==> config.mk <==
export PLATFORM = asap7
export DESIGN_NAME = fir_tdm_mac_core
export DESIGN_NICKNAME = d
export VERILOG_FILES = /design/src/rtl/fir_tdm_mac_core.sv
export SDC_FILE = /design/constraint.sdc
export NUM_CORES = 2
export LEC_CHECK = 0
export BUFFER_PORTS_ARGS = -buffer_cell BUFx2_ASAP7_75t_R
export CAP_MARGIN = 20
export CELL_PAD_IN_SITES_DETAIL_PLACEMENT = 0
export CELL_PAD_IN_SITES_GLOBAL_PLACEMENT = 1
export CORE_MARGIN = 1.2
export CORE_UTILIZATION = 53
export CORNER = WC
export CTS_CLUSTER_DIAMETER = 8
export DETAILED_ROUTE_END_ITERATION = 8
export HOLD_SLACK_MARGIN = 8.0
export PLACE_DENSITY = 0.89
export SYNTH_ARGS = -nofsm -noshare
export SYNTH_HDL_FRONTEND = slang
export SYNTH_SLANG_ARGS = --single-unit
==> constraint.sdc <==
# times in ps, capacitances in fF
create_clock -name iClk12M -period 2090 [get_ports iClk12M]
set_input_delay 313.5 -clock iClk12M [delete_from_list [all_inputs] [get_ports iClk12M]]
set_output_delay 313.5 -clock iClk12M [all_outputs]
set_load 5 [all_outputs]
==> src/rtl/fir_tdm_mac_core.sv <==
// Time-multiplexed FIR: NUM_BANKS MAC lanes, each stepping through TPB taps per sample,
// with shadow/active coefficient banks. Define FIR_SAT_EN to saturate oFirOut instead of wrapping.

module fir_tdm_lane #(
    parameter int IN_W   = 3,
    parameter int COEF_W = 16,
    parameter int ACC_W  = 24
) (
    input  logic              clk,
    input  logic              rst_n,
    input  logic              clr,
    input  logic              en,
    input  logic [COEF_W-1:0] coef,
    input  logic [IN_W-1:0]   samp,
    output logic [ACC_W-1:0]  acc
);
    logic signed [IN_W+COEF_W-1:0] prod;

    assign prod = $signed(coef) * $signed(samp);

    always_ff @(posedge clk or negedge rst_n) begin
        if (!rst_n)   acc <= '0;
        else if (clr) acc <= '0;
        else if (en)  acc <= acc + ACC_W'(prod);
    end
endmodule

module fir_tdm_mac_core #(
    parameter int IN_W      = 3,
    parameter int COEF_W    = 16,
    parameter int ACC_W     = 24,
    parameter int OUT_W     = 16,
    parameter int NUM_TAPS  = 40,
    parameter int NUM_BANKS = 4,
    parameter int ADDR_W    = 6
) (
    input  logic              iClk12M,
    input  logic              iRsn,
    input  logic              iEnSample600k,
    input  logic [IN_W-1:0]   iFirIn,
    input  logic              iCsnRam,
    input  logic              iWrnRam,
    input  logic [ADDR_W-1:0] iAddrRam,
    input  logic [COEF_W-1:0] iWrDtRam,
    output logic [COEF_W-1:0] oRdDtRam,
    input  logic              iCoeffUpdateFlag,
    output logic              oUpdPending,
    output logic [OUT_W-1:0]  oFirOut,
    output logic              oFirValid,
    output logic              oBusy,
    output logic              oOverrun
);
    localparam int TPB = NUM_TAPS / NUM_BANKS;
    localparam int KW  = (TPB > 1) ? $clog2(TPB) : 1;
    localparam int TW  = (NUM_TAPS > 1) ? $clog2(NUM_TAPS) : 1;

    typedef enum logic [1:0] {S_IDLE, S_MAC, S_SUM, S_OUT} state_t;

    state_t                                 state, state_nx;
    logic [KW-1:0]                          k;
    logic [NUM_TAPS-1:0][IN_W-1:0]          dly;
    logic [NUM_TAPS-1:0][COEF_W-1:0]        shadow, active;
    logic [NUM_BANKS-1:0][COEF_W-1:0]       lane_coef;
    logic [NUM_BANKS-1:0][IN_W-1:0]         lane_samp;
    logic [NUM_BANKS-1:0][ACC_W-1:0]        lane_acc;
    logic signed [ACC_W-1:0]                total, total_c;
    logic [OUT_W-1:0]                       out_c;
    logic                                   start, copy, acc_clr, acc_en, addr_ok, k_last;

    assign start   = iEnSample600k && (state == S_IDLE);
    assign copy    = oUpdPending && (state == S_IDLE);
    assign oBusy   = (state != S_IDLE);
    assign addr_ok = (iAddrRam < ADDR_W'(NUM_TAPS));
    assign k_last  = (k == KW'(TPB - 1));

    always_comb begin
        state_nx = state;
        acc_clr  = 1'b0;
        acc_en   = 1'b0;
        case (state)
            S_IDLE: if (iEnSample600k) begin state_nx = S_MAC; acc_clr = 1'b1; end
            S_MAC: begin
                acc_en = 1'b1;
                if (k_last) state_nx = S_SUM;
            end
            S_SUM:   state_nx = S_OUT;
            S_OUT:   state_nx = S_IDLE;
            default: state_nx = S_IDLE;
        endcase
    end

    // Lane b owns taps b*TPB .. b*TPB+TPB-1; k walks through them in lockstep.
    for (genvar b = 0; b < NUM_BANKS; b++) begin : g_lane_sel
        logic [TW-1:0] idx;
        assign idx          = TW'(b * TPB) + TW'(k);
        assign lane_coef[b] = active[idx];
        assign lane_samp[b] = dly[idx];
    end

    fir_tdm_lane #(.IN_W(IN_W), .COEF_W(COEF_W), .ACC_W(ACC_W)) u_lane [NUM_BANKS-1:0] (
        .clk   (iClk12M),
        .rst_n (iRsn),
        .clr   (acc_clr),
        .en    (acc_en),
        .coef  (lane_coef),
        .samp  (lane_samp),
        .acc   (lane_acc)
    );

    always_comb begin
        total_c = '0;
        for (int b = 0; b < NUM_BANKS; b++) total_c = total_c + $signed(lane_acc[b]);
    end

`ifdef FIR_SAT_EN
    localparam logic signed [ACC_W-1:0] SAT_HI = ACC_W'((2 ** (OUT_W - 1)) - 1);
    localparam logic signed [ACC_W-1:0] SAT_LO = ~SAT_HI;

    always_comb begin
        if (total > SAT_HI)      out_c = {1'b0, {(OUT_W-1){1'b1}}};
        else if (total < SAT_LO) out_c = {1'b1, {(OUT_W-1){1'b0}}};
        else                     out_c = total[OUT_W-1:0];
    end
`else
    assign out_c = total[OUT_W-1:0];
`endif

    always_ff @(posedge iClk12M or negedge iRsn) begin
        if (!iRsn) begin
            state       <= S_IDLE;
            k           <= '0;
            dly         <= '0;
            total       <= '0;
            oFirOut     <= '0;
            oFirValid   <= 1'b0;
            oOverrun    <= 1'b0;
        end else begin
            state     <= state_nx;
            oFirValid <= 1'b0;
            if (start) begin
                dly <= {dly[NUM_TAPS-2:0], iFirIn};
                k   <= '0;
            end else if (state == S_MAC && !k_last) begin
                k <= k + 1'b1;
            end
            if (iEnSample600k && oBusy) oOverrun <= 1'b1;
            if (state == S_SUM) total <= total_c;
            if (state == S_OUT) begin
                oFirOut   <= out_c;
                oFirValid <= 1'b1;
            end
        end
    end

    // Copy samples shadow before this edge's write, so a same-edge write lands only in shadow.
    always_ff @(posedge iClk12M or negedge iRsn) begin
        if (!iRsn) begin
            shadow      <= '0;
            active      <= '0;
            oRdDtRam    <= '0;
            oUpdPending <= 1'b0;
        end else begin
            if (!iCsnRam && !iWrnRam && addr_ok) shadow[TW'(iAddrRam)] <= iWrDtRam;
            if (!iCsnRam && iWrnRam) oRdDtRam <= addr_ok ? shadow[TW'(iAddrRam)] : '0;
            if (copy) begin
                active      <= shadow;
                oUpdPending <= 1'b0;
            end else if (iCoeffUpdateFlag) begin
                oUpdPending <= 1'b1;
            end
        end
    end
endmodule

==> results by group <==
Status
  • Status: complete, but fails checks
  • Violated checks: max-slew violations

Drt
  • Drt pass-1 iters: 6
  • M4 WL: 5360 um
  • DRT iter0 DRCs: 2621
  • WL M3: 16590 um
  • DRC violations left: 0
  • WL per Instance: 3.203 um
  • M2 WL: 10200 um
  • Number of vias per cell: 8.651
  • Routed Antenna Nets: 0
  • Via count: 88698
  • WL final: 32840 um

Die
  • Die area: 2625 um2
  • Row cnt: 180
  • Starting Density: 0.5334
  • Core area: 2370 um2
  • Boundary Pins: 67
  • Die width: 51.24 um
  • Die height: 51.24 um

GRT
  • Largest net degree at the start of global routing: 99
  • GRT overflow: 0
  • Vias in the first global route: 76423
  • Global-route wire length before repair: 47890 um
  • GRT Overall Usage: 0.1471

Logic synthesis
  • Post-synth top area share: 0.4562
  • Leading area contributor after synthesis: DFFASRHQNx1
  • Top cells by area, synth: DFFASRHQNx1 (46%), AO21x1 (6.3%), AOI21x1 (5.8%)
  • Synth Cell Area: 1264 um2
  • Synthesized area per cell: 0.1490 um2
  • Yosys warnings: 1
  • Cell with the most instances after synthesis: DFFASRHQNx1
  • Most used DFF post-synth: DFFASRHQNx1
  • Synth Register Bits: 1521
  • Unique masters post-synth: 50
  • Top cells by count, synth: DFFASRHQNx1 (1521), AO21x1 (906), AND2x2 (809), NOR2x1 (743), BUFx2 (636)
  • Cells after synthesis: 8486
  • Synth async-reset ratio: 1.000
  • Register area share after synthesis: 0.4562

Layout
  • Final net count: 9855
  • Area Overhead vs Synth: 9.608%
  • Layout fillers: 11447
  • Fraction of layout cells with a size suffix above 1: 0.2364
  • Diode count: 0

Clocking
  • Hold buffer count at CTS: 0
  • Worst skew pair latency: 156 ps
  • CTS H-tree lvls: 3
  • Sink Count: 1521
  • # Post-CTS Setup Buffers: 0
  • Clock Tree Root: BUFx16f
  • Worst-path clk slew: 24 ps
  • CTS-repair resized insts: 0
  • TritonCTS clock tree: built
  • Clock Path Buffers: 3
  • CTS Buf Count: 113

STA
  • Rel. slew slack: -0.01672
  • Final hold viol count: 0
  • Final Critical Period: 1805 ps
  • Setup TNS: 0 ps
  • Period utilization: 0.8638
  • Pins over their slew limit: 22
  • Setup repair after global routing missed its margin: false
  • Slew @ Worst Pin: 325.3 ps
  • Final setup fails: 0
  • Setup Skew: 19.35 ps
  • Max Clk Rate: 553.9 MHz

Place
  • GPL Wtd Cong: 0.6036
  • Port Buffers: 66
  • DP Wirelength: 22200 um

Hold path
  • Hold Path Class: flop to flop

Flow run
  • Max cap viols: 0

Setup path
  • Critical Path Start Type: flop
  • Reg2reg setup slack: 285 ps
  • Worst path required time: 2202 ps
  • Crit path max fanout: 61
  • Worst path max stage delay: 162 ps
  • Crit-path slowest cell: DFFASRHQNx1
  • Critical Path End Type: flop
  • Crit path kind: flop to flop
  • Critical path arrival: 1918 ps
## worst paths after layout
check	start	to	depth (start not counted)
max	k[0]	u_lane[0].acc[13]	25
min	active[390]	active[390]	1
max reg2reg	k[0]	u_lane[0].acc[13]	25
min reg2reg	active[390]	active[390]	1
max in group asynchronous	iRsn	shadow[29]	6
min in group asynchronous	iRsn	oFirOut[7]	2
## critical path: cells and delay by family, from the launching register on
family	cells	cell delay (ps)
adders and majority gates	2	287
DFF	1	162
and+or+nand+nor	7	289
buffers and inverters	2	243
AOI/OAI and AO/OA	11	496
xor gates and xnor gates	3	206
## sequential cells by signal (all words and copies together), names as in the netlist
register	cells
u_lane.acc	64
active	640
oRdDtRam	16
oOverrun	1
oFirOut	16
oFirValid	1
state	2
dly	120
total	16
k	4
shadow	640
oUpdPending	1
## logic make-up after synthesis
logic type	count (synthesis)	share of synthesized area
buf+inv	1110	0.05492
flops	1521	0.4562
simple gates	2629	0.1844
fa+ha+maj	178	0.02528
compound gates	2821	0.2504
other cells	1	0.00003460
xor+xnor	226	0.02881
## routing by layer
layer / share of wire / vias to the layer above / track usage
M1: - / 29611 / -
M2: 0.31 / 50986 / 0.3442
M6: 0.00052 / 2 / 0.0003034
M5: 0.020 / 12 / 0.02096
M4: 0.16 / 539 / 0.04801
M7: 0.00033 / - / 0.0004209
M3: 0.50 / 7548 / 0.3078
## cell type report
| class | count | area, um2 | area share |
|---|---|---|---|
| Clock inverter | 70 | 14.19 | 0.01024 |
| Tap cell | 451 | 13.15 | 0.009492 |
| Clock buffer | 141 | 53.77 | 0.03881 |
| Inverter | 433 | 19.10 | 0.01379 |
| Sequential cell | 1521 | 576.6 | 0.4162 |
| Timing Repair Buffer | 262 | 24.12 | 0.01741 |
| Tie cell | 1521 | 66.53 | 0.04802 |
| Multi-Input combinational cell | 5854 | 618.0 | 0.4461 |
## cell usage in the layout, fill, tap and decap left out, drive strengths merged, types with 137 or more instances in the layout
master     instances
NOR2             743
AND3             137
AND2             809
BUF              403
OAI22            347
DFFASRHQN       1521
TIEHI           1521
OA21             353
OA211            212
OR3              147
XNOR2            155
AO21             906
INV              476
NAND2            563
AOI21            631
## per-stage QoR
stage                 util  area [um2]  setup WS [ps]  hold WS [ps]  std cells
global route        0.5846        1385          235.5         83.62      10253
floorplan                -        1330          450.5         78.41      10006
CTS                 0.5842        1385          319.0         81.78      10251
detailed placement  0.5556        1317          328.3         81.83      10040
global placement    0.5556        1317          341.1         80.61      10040
finish              0.5846        1385          284.6         81.07      10253
Power is not shown: default switching activity piles up to over one toggle a cycle in this logic, so the estimate is an artifact.
